**config.mk**
```make
export PLATFORM = asap7
export DESIGN_NAME = sdram_icache
export DESIGN_NICKNAME = d
export VERILOG_FILES = /design/src/rtl/sdram_icache_pkg.sv /design/src/rtl/sdram_icache_tagram.sv /design/src/rtl/sdram_icache.sv
export SDC_FILE = /design/constraint.sdc
export NUM_CORES = 2
export LEC_CHECK = 0
export ABC_CLOCK_PERIOD_IN_PS = 570
export BUFFER_PORTS_ARGS = -buffer_cell BUFx2_ASAP7_75t_R
export CORE_ASPECT_RATIO = 2
export CORE_UTILIZATION = 37
export CORNER = TC
export DETAILED_ROUTE_END_ITERATION = 8
export HOLD_SLACK_MARGIN = 10.0
export SLEW_MARGIN = 25
export SYNTH_ARGS = -nofsm -noshare
export SYNTH_HDL_FRONTEND = slang
export SYNTH_SLANG_ARGS = --single-unit
export TNS_END_PERCENT = 20
```
**constraint.sdc**
```tcl
# times in ps, capacitances in fF
create_clock -name clk -period 570 [get_ports clk]
set_input_delay 57 -clock clk [delete_from_list [all_inputs] [get_ports clk]]
set_output_delay 57 -clock clk [all_outputs]
set_load 0.5 [all_outputs]
```
**src/rtl/sdram_icache_pkg.sv**
```systemverilog
// Shared definitions for the SDRAM instruction cache: FSM encoding and controller constants.
package sdram_icache_pkg;

  typedef enum logic [1:0] {
    StIdle,
    StReq,
    StAck,
    StData
  } state_e;

  localparam int unsigned AckTimeout = 4;
  localparam int unsigned SdramAddrW = 23;

endpackage

```
**src/rtl/sdram_icache_tagram.sv**
```systemverilog
// Valid/tag/data line array: combinational read port, one write port, synchronous flush-all.
module sdram_icache_tagram #(
  parameter int unsigned IdxW = 6,
  parameter int unsigned TagW = 10
) (
  input  logic            clk,
  input  logic            rst,
  input  logic            i_flush,
  input  logic [IdxW-1:0] i_rd_idx,
  output logic            o_rd_valid,
  output logic [TagW-1:0] o_rd_tag,
  output logic [31:0]     o_rd_data,
  input  logic            i_wr_en,
  input  logic [IdxW-1:0] i_wr_idx,
  input  logic            i_wr_valid,
  input  logic [TagW-1:0] i_wr_tag,
  input  logic [31:0]     i_wr_data
);

  localparam int unsigned Depth = 1 << IdxW;

  logic [Depth-1:0] r_valid;
  logic [TagW-1:0]  r_tag  [Depth];
  logic [31:0]      r_data [Depth];

  // A flush landing on the fill edge wins over the fill's valid bit.
  always_ff @(posedge clk) begin
    if (rst) begin
      r_valid <= '0;
    end else begin
      if (i_flush) r_valid <= '0;
      if (i_wr_en) r_valid[i_wr_idx] <= i_wr_valid & ~i_flush;
    end
  end

  always_ff @(posedge clk) begin
    if (i_wr_en) begin
      r_tag[i_wr_idx]  <= i_wr_tag;
      r_data[i_wr_idx] <= i_wr_data;
    end
  end

  assign o_rd_valid = r_valid[i_rd_idx];
  assign o_rd_tag   = r_tag[i_rd_idx];
  assign o_rd_data  = r_data[i_rd_idx];

endmodule

```
**src/rtl/sdram_icache.sv**
```systemverilog
// Direct-mapped read-only instruction cache in front of the SDRAM controller's CPU port.
module sdram_icache
  import sdram_icache_pkg::*;
#(
  parameter int unsigned IDX_W   = 6,
  parameter int unsigned IADDR_W = 16
) (
  input  logic                  clk,
  input  logic                  rst,
  input  logic [IADDR_W-1:0]    f_addr,
  input  logic                  f_req,
  output logic                  f_busy,
  output logic                  f_valid,
  output logic [31:0]           f_data,
  input  logic                  flush,
  output logic [SdramAddrW-1:0] m_addr,
  output logic                  m_read_req,
  output logic                  m_instr_mode,
  input  logic                  m_busy,
  input  logic                  m_cack,
  input  logic                  m_read_ready,
  input  logic [31:0]           m_data,
  output logic [15:0]           hit_cnt,
  output logic [15:0]           miss_cnt
);

  localparam int unsigned TagW = IADDR_W - IDX_W;

  state_e                r_state;
  logic [IADDR_W-1:0]    r_addr;
  logic                  r_flushed;
  logic [2:0]            r_ack_cnt;
  logic                  r_f_busy;
  logic                  r_f_valid;
  logic [31:0]           r_f_data;
  logic                  r_m_read_req;
  logic [SdramAddrW-1:0] r_m_addr;
  logic [15:0]           r_hit_cnt;
  logic [15:0]           r_miss_cnt;

  logic                  w_rd_valid;
  logic [TagW-1:0]       w_rd_tag;
  logic [31:0]           w_rd_data;
  logic                  w_hit;
  logic                  w_fill;
  logic [SdramAddrW-1:0] w_addr_ext;

  // A flush on the lookup edge forces a miss even if the line was valid.
  assign w_hit      = w_rd_valid && (w_rd_tag == f_addr[IADDR_W-1:IDX_W]) && !flush;
  assign w_fill     = (r_state == StData) && m_read_ready && !rst;
  assign w_addr_ext = {{(SdramAddrW - IADDR_W){1'b0}}, f_addr};

  sdram_icache_tagram #(
    .IdxW (IDX_W),
    .TagW (TagW)
  ) u_tagram (
    .clk        (clk),
    .rst        (rst),
    .i_flush    (flush),
    .i_rd_idx   (f_addr[IDX_W-1:0]),
    .o_rd_valid (w_rd_valid),
    .o_rd_tag   (w_rd_tag),
    .o_rd_data  (w_rd_data),
    .i_wr_en    (w_fill),
    .i_wr_idx   (r_addr[IDX_W-1:0]),
    .i_wr_valid (~r_flushed),
    .i_wr_tag   (r_addr[IADDR_W-1:IDX_W]),
    .i_wr_data  (m_data)
  );

  always_ff @(posedge clk) begin
    if (rst) begin
      r_state      <= StIdle;
      r_addr       <= '0;
      r_flushed    <= 1'b0;
      r_ack_cnt    <= '0;
      r_f_busy     <= 1'b0;
      r_f_valid    <= 1'b0;
      r_f_data     <= '0;
      r_m_read_req <= 1'b0;
      r_m_addr     <= '0;
      r_hit_cnt    <= '0;
      r_miss_cnt   <= '0;
    end else begin
      r_f_valid <= 1'b0;
      if (flush && (r_state != StIdle)) r_flushed <= 1'b1;
      unique case (r_state)
        StIdle: begin
          if (f_req) begin
            if (w_hit) begin
              r_f_valid <= 1'b1;
              r_f_data  <= w_rd_data;
              if (r_hit_cnt != 16'hFFFF) r_hit_cnt <= r_hit_cnt + 16'd1;
            end else begin
              r_addr       <= f_addr;
              r_m_addr     <= w_addr_ext;
              r_m_read_req <= 1'b1;
              r_f_busy     <= 1'b1;
              r_flushed    <= 1'b0;
              if (r_miss_cnt != 16'hFFFF) r_miss_cnt <= r_miss_cnt + 16'd1;
              r_state      <= StReq;
            end
          end
        end
        StReq: begin
          if (!m_busy) begin
            r_m_read_req <= 1'b0;
            r_ack_cnt    <= '0;
            r_state      <= StAck;
          end
        end
        StAck: begin
          // Read-ready seen here belongs to an older transfer and is ignored.
          if (m_cack) begin
            r_state <= StData;
          end else if (r_ack_cnt == 3'(AckTimeout - 1)) begin
            r_m_read_req <= 1'b1;
            r_state      <= StReq;
          end else begin
            r_ack_cnt <= r_ack_cnt + 3'd1;
          end
        end
        StData: begin
          if (m_read_ready) begin
            r_f_data  <= m_data;
            r_f_valid <= 1'b1;
            r_f_busy  <= 1'b0;
            r_state   <= StIdle;
          end
        end
        default: r_state <= StIdle;
      endcase
    end
  end

  assign f_busy       = r_f_busy;
  assign f_valid      = r_f_valid;
  assign f_data       = r_f_data;
  assign m_read_req   = r_m_read_req;
  assign m_addr       = r_m_addr;
  assign m_instr_mode = 1'b1;
  assign hit_cnt      = r_hit_cnt;
  assign miss_cnt     = r_miss_cnt;

endmodule

```
Word level (Yosys, flattened, before mapping)
Memories as Yosys holds them, arrays and structs flattened. Cells that the tools add are included.

Memories kept: 2. Bits in latches: 0. Register bits: 153. Bits in read-only memories: 0. Output and inout port bits: 91. Memory bits (writable): 2688. Logic and storage cells: 101.

Memories: u_tagram.r_data (words 64, bits a word 32, rd ports 1, clocked after Yosys merged registers in 0, write ports 1, RTL line sdram_icache_tagram.sv:24) `logic [31:0] r_data [Depth];`; u_tagram.r_tag (words 64, bits a word 10, rd ports 1, clocked after Yosys merged registers in 0, write ports 1, RTL line sdram_icache_tagram.sv:23) `logic [TagW-1:0] r_tag [Depth];`.

$lt $le $gt $ge: 3. Shift-type cells: 0. Reductions and logical operators: 21. Muxes and demuxes: 41. Div/mod/pow operators: 0. Bitwise gates (word level): 4. Equal/unequal tests: 16. $mul: 0. $add $sub $neg: 3.

Operator list (number): 2-to-1 mux 64 bit (3); 2-to-1 mux 32 bit (3); bitwise mux 64 bit (1); case mux 32 bit (2 select lines) (1); adder 16 x 1 -> 16 bit, second input constant (2); inequality test 16 bit, second input constant (2); AND reduction 4 bit (5); 2-to-1 mux 1 bit (17); inequality test 2 bit, second input constant (8); < comparator 6 x 7 -> 1 bit, second input constant (2); 2-to-1 mux 2 bit (6); equality test 10 bit (1); 2-to-1 mux 3 bit (3); case mux 2 bit (4 select lines) (1); binary-select mux 1 bit (select 6 bit) (1); demux 1 bit (select 6 bit) (1); >= comparator 6 x 1 -> 1 bit, second input constant (1); logical AND 1 bit (6); case mux 3 bit (2 select lines) (1); AND reduction 6 bit (1); nonzero test 2 bit (3); AND reduction 5 bit (1); equality test 2 bit, second input constant (2); case mux 1 bit (2 select lines) (2); other kinds (11) (14).

Logic depth before layout (Yosys ltp)
Word-level depth: 7. Gate-level depth with buffers: 18. Gate-level depth less buffers: 11.

Modules after synthesis
From an unflattened synthesis, not the netlist that was laid out.

Cells, all modules: 15211. Area total of the unflattened synthesis: 1905.139 um2.

By module, submodules not included: sdram_icache_tagram (cells each 14659, area each 1836.409 um2, times used 1); sdram_icache (cells each 552, area each 68.730 um2, times used 1).

Worst setup path after synthesis
No wires, ideal clock.

Path kind: in2reg. Start point: input f_addr[0]. End point: register r_hit_cnt[2], in the netlist hit_cnt[2]. Stages on the path: 14. Path buffers: 3. Data arrival time: 482.4 ps. Data required time: 549.8 ps. Library setup time: 20.2 ps. Slack: 67.4 ps. Cell sequence: BUFx6f BUFx12f OR2x2 OA211x2 OR3x1 OA211x2 OA33x2 AO221x1 XOR2x2 AND4x2 AND4x2 BUFx6f AO21x1 AND3x2.

Cells in the longest elaborated chain, start to end: 5. Elaborated cells on any way between the ends: 7.

RTL lines: from (decl) (RTL line sdram_icache.sv:10) `input logic [IADDR_W-1:0] f_addr,`; memory read (64 x 10 bit) or binary-select mux 1 bit (select 6 bit) (tied branches); equality test 10 bit or 2-to-1 mux 1 bit (tied branches) (RTL line sdram_icache.sv:49, sdram_icache_tagram.sv:43); logical AND 1 bit (*) (2 in a row) (RTL line sdram_icache.sv:49) `assign w_hit = w_rd_valid && (w_rd_tag == f_addr[IADDR_W-1:IDX_W]) && !flush;`; AND reduction 4 bit (no line) (*); to (signal assigned) (RTL line sdram_icache.sv:93) `if (r_hit_cnt != 16'hFFFF) r_hit_cnt <= r_hit_cnt + 16'd1;`; to (decl) (RTL line sdram_icache.sv:38) `logic [15:0] r_hit_cnt;`.

Every way passes the cells marked *; elsewhere a longest branch is shown, timed or not. The select of a mux whose other input is x is not followed. A chain may end at the register's enable or synchronous reset.

Final worst setup path
Start point: memory u_tagram.r_tag[30][6]. End point: register r_f_data[25], in the netlist f_data[25].

Cells in the longest elaborated chain, start to end: 6.

RTL lines: from (decl) (RTL line sdram_icache_tagram.sv:23); memory read (64 x 10 bit); equality test 10 bit (RTL line sdram_icache.sv:49); logical AND 1 bit (2 in a row) (RTL line sdram_icache.sv:49); inequality test 2 bit (no line); AND reduction 4 bit (no line); to (signal assigned) (RTL line sdram_icache.sv:92) `r_f_data <= w_rd_data;`; to (signal assigned) (RTL line sdram_icache.sv:125) `r_f_data <= m_data;`; to (decl) (RTL line sdram_icache.sv:35) `logic [31:0] r_f_data;`.

No other way between the ends.

==> qor.log <==
INFO  outcome        result_of_the_run=finished clean
INFO  setup_path     crit_path_cell_trace=OR2x2 -> OA211x2 -> OR3x1 -> OA211x2 -> OA33x2 -> AO221x1 -> XOR2x2 -> AND4x2 -> AO21x2 -> BUFx3 -> AND4x1 -> BUFx2 -> AO21x1 -> BUFx2
INFO  routing        ant_nets=0
INFO  clock_network  clk_path_buf_depth=4
INFO  cells_and_area diodes=0
INFO  clock_network  htree_levels=4
INFO  timing         fin_worst_skew=13.28ps
INFO  grt            grt_pass1_vias=121,545
INFO  placed_design  post-place-cells=16,046
INFO  grt            grt_first_pass_wirelength=85,670um
INFO  run            drv.max_cap_violation_count=0
INFO  timing         grt_setup_unrepaired=no
INFO  timing         setup_tns=0ps
INFO  timing         fin_crit=555.8ps
INFO  synthesis      unique_cell_type_count_in_the_yosys_netlist=47
INFO  synthesis      synth.largest_area_cell=DFFHQNx1_ASAP7_75t_R
INFO  pwr            max-vdd-ir-drop=3.873mV
INFO  pwr            net-switching-power=3.221mW
INFO  setup_path     path_buf_inv=3
INFO  synthesis      most_frequent_cell_after_synthesis=DFFHQNx1_ASAP7_75t_R
INFO  timing         slew_limit_headroom=15.17%
INFO  timing         max_clk_rate=1799MHz
INFO  clock_network  root_buffer_master=BUFx24_ASAP7_75t_R
INFO  die            core=5244um2
INFO  synthesis      most_area_consuming_cells_after_synthesis=DFFHQNx1_ASAP7_75t_R, AO21x1_ASAP7_75t_R, NAND2x1_ASAP7_75t_R, OA211x2_ASAP7_75t_R, BUFx2_ASAP7_75t_R
INFO  synthesis      synth-main-ff-cell=DFFHQNx1_ASAP7_75t_R
INFO  pwr            power_density=6303nW/um2
INFO  pwr            seq_power_share=47.6%
INFO  timing         worst_hold_slack=27.86ps
INFO  pwr            combinationalPowerShare=12.5%
INFO  cells_and_area final_nets=15,366
INFO  setup_path     critical-path-top-delay-family=compound AO/OA/AOI/OAI gates
INFO  clock_network  cts_inserted_buffers=137
INFO  synthesis      synth_seq_area_share=42.56%
INFO  setup_path     cp.arrival=674ps
INFO  die            i_o_pins=146
INFO  synthesis      netlist_top_cells_count=DFFHQNx1_ASAP7_75t_R, AO21x1_ASAP7_75t_R, NAND2x1_ASAP7_75t_R
INFO  pwr            leakagePower=2047nW
INFO  cells_and_area fillCellCount=25,140
INFO  die            starting_utilization_of_the_core_area=37.11%
INFO  synthesis      async_flop_share=0%
INFO  setup_path     cp.required=688ps
INFO  routing        wl_per_cell=3.803um
INFO  pwr            power.switching_fraction=24.95%
INFO  pwr            cellInternalPower=9.688mW
INFO  clock_network  cts_tree=built
INFO  setup_path     reg2regPathDepth=14
INFO  routing        drt_pre_antenna_iters=4
INFO  clock_network  clk_transition_reported_paths=23ps
INFO  timing         setup_viol_count_final=0
INFO  setup_path     rrSetupSlack=14ps
INFO  die            die_span_in_x=53.28um
INFO  placed_design  number_of_buffer_cells_added_on_primary_ports=137
INFO  min_path       worstHoldPathType=in -> reg
INFO  routing        vias=144,023
INFO  placed_design  dp_hpwl=41,380um
INFO  synthesis      postSynthRegisterBits=2,841
INFO  cells_and_area syn2layout_area_growth=5.240%
INFO  setup_path     crit_fanout=14
INFO  min_path       hold_depth=6
INFO  cells_and_area layout-drive-gt1-share=24.26%
INFO  die            dieArea=5572um2
INFO  routing        via_per_inst=8.700
INFO  pwr            totalPowerFinal=12.91mW
INFO  setup_path     crit_cells=14
INFO  setup_path     cp_slowest_stage_delay=58ps
INFO  die            rows=379
INFO  grt            pin_count_of_the_biggest_net_entering_global_routing=139
INFO  setup_path     cp-end-kind=flop
INFO  clock_network  cts_setup_buffers=0
INFO  routing        drc=0
INFO  grt            globalRoute.totalOverflow=0
INFO  timing         min_period_over_period=97.51%
INFO  routing        totalWireLength=62,950um
INFO  placed_design  gpl_wtd_cong=0.6462
INFO  setup_path     timing.critical_path.slowest_stage_cell=DFFHQNx1_ASAP7_75t_R
INFO  timing         timing.final.hold_violations=0
INFO  synthesis      syn_area_per_cell=0.1237um2
INFO  clock_network  clkLatencyLatePin=138ps
INFO  synthesis      yosys_warnings=1
INFO  pwr            pwr-share-clk=39.9%
INFO  synthesis      synthCells=15,733
INFO  timing         maxSlewViolCount=0
INFO  routing        count_of_routing_violations_after_the_opening_detailed_route_iteration=3,084
INFO  die            die_y=104.6um
INFO  synthesis      post-synth-top-area-fraction=42.56%
INFO  setup_path     crit_path_start_kind=flop
INFO  setup_path     crit_type=reg -> reg
INFO  timing         tightestPinTransition=271.4ps
INFO  clock_network  clkSinkCount=2,841
INFO  cells_and_area fin_cells=16,554
INFO  synthesis      mappedNetlistArea=1946um2
INFO  grt            groute.usage.overall=12.94%
-- sequential cells by signal (all words and copies together), names as in the netlist --
register,count
u_tagram.r_data,2048
u_tagram.r_tag,640
u_tagram.r_valid,64
f_data,32
hit_cnt,16
miss_cnt,16
r_addr,16
r_ack_cnt,3
r_state,2
f_busy,1
f_valid,1
m_read_req,1
r_flushed,1
-- worst min-delay path: stages --
cell and delay [ps]:
BUFx2_ASAP7_75t_R 16, BUFx2_ASAP7_75t_R 19, BUFx2_ASAP7_75t_R 19, BUFx2_ASAP7_75t_R 21, BUFx6f_ASAP7_75t_R 21, AO21x1_ASAP7_75t_R 23
-- metrics by stage --
step	area (um2)	util (%)	setup WS, ps
floorplan	1947	-	67.44
global placement	1943	37.04	-49.55
detailed placement	1943	37.05	-47.45
CTS	2039	38.89	4.990
global route	2048	39.06	2.011
finish	2048	39.06	14.20
-- logic make-up (layout without fill, tap and decap cells) --
group	count (synthesis)	count (layout)	synth area share [%]
simple gates	5376	5376	24.24
compound gates	4651	4651	24.14
buf+inv	2859	2535	9.010
flops	2841	2841	42.56
xor+xnor	4	4	0.03446
other cells	2	8	0.004495
-- power by group through the flow --
stage / clock (mW) / combinational, mW / sequential, mW
2_1_floorplan: 0 / 1.19 / 6.35
6_report: 5.15 / 1.61 / 6.15
4_1_cts: 5.15 / 1.57 / 6.16
5_1_grt: 5.30 / 1.65 / 6.14
3_3_place_gp: 0 / 1.53 / 6.37
3_5_place_dp: 0 / 1.53 / 6.37
-- final timing paths --
| check | startpoint | endpoint |
|---|---|---|
| max | u_tagram.r_tag[30][6] | f_data[25] |
| min | m_data[14] | u_tagram.r_data[54][14] |
| max reg2reg | u_tagram.r_tag[30][6] | f_data[25] |
| min reg2reg | miss_cnt[15] | miss_cnt[15] |
-- routing by layer --
metal | vias to the layer above | global-route usage (%) | routed length (um)
M7 | - | 0.2351 | 134
M6 | 14 | 0.004438 | 6
M5 | 18 | 3.971 | 3018
M4 | 975 | 1.620 | 4900
M3 | 8668 | 31.26 | 35200
M2 | 82535 | 24.88 | 19690
M1 | 51813 | - | -
-- repair_timing --
action / CTS / global route
endpoints found under the hold margin: 1277 / 12
hold buffers: 237 / 3
setup endpoints to repair: 0 / 2
resized for setup: 0 / 2
-- cell usage in the layout, fill, tap and decap left out, types with 28 or more instances in the layout --
| cell type | count |
|---|---|
| DFFHQNx1_ASAP7_75t_R | 2840 |
| AO21x1_ASAP7_75t_R | 2355 |
| NAND2x1_ASAP7_75t_R | 1941 |
| OA211x2_ASAP7_75t_R | 1323 |
| AND3x1_ASAP7_75t_R | 1244 |
| INVx1_ASAP7_75t_R | 1227 |
| NOR2x1_ASAP7_75t_R | 1135 |
| OA21x2_ASAP7_75t_R | 709 |
| OR3x1_ASAP7_75t_R | 641 |
| BUFx2_ASAP7_75t_R | 388 |
| BUFx3_ASAP7_75t_R | 386 |
| BUFx6f_ASAP7_75t_R | 237 |
| AND2x2_ASAP7_75t_R | 225 |
| BUFx24_ASAP7_75t_R | 165 |
| OAI21x1_ASAP7_75t_R | 118 |
| OR2x2_ASAP7_75t_R | 107 |
| BUFx10_ASAP7_75t_R | 54 |
| OR4x1_ASAP7_75t_R | 31 |
| AO221x1_ASAP7_75t_R | 30 |
| AND4x1_ASAP7_75t_R | 28 |
-- cell type report --
cell class	count	area, um2	share of cell area [%]
clock buffer	217	76.22	3.721
clock inverter	26	2.887	0.1409
inverter	1245	54.98	2.684
multi-input combinational	10031	942.4	46.01
sequential	2841	828.5	40.45
tap	1139	33.21	1.622
tie	8	0.3499	0.01708
timing repair buffer	1047	109.8	5.359
Power figures use the tool's default switching activity.
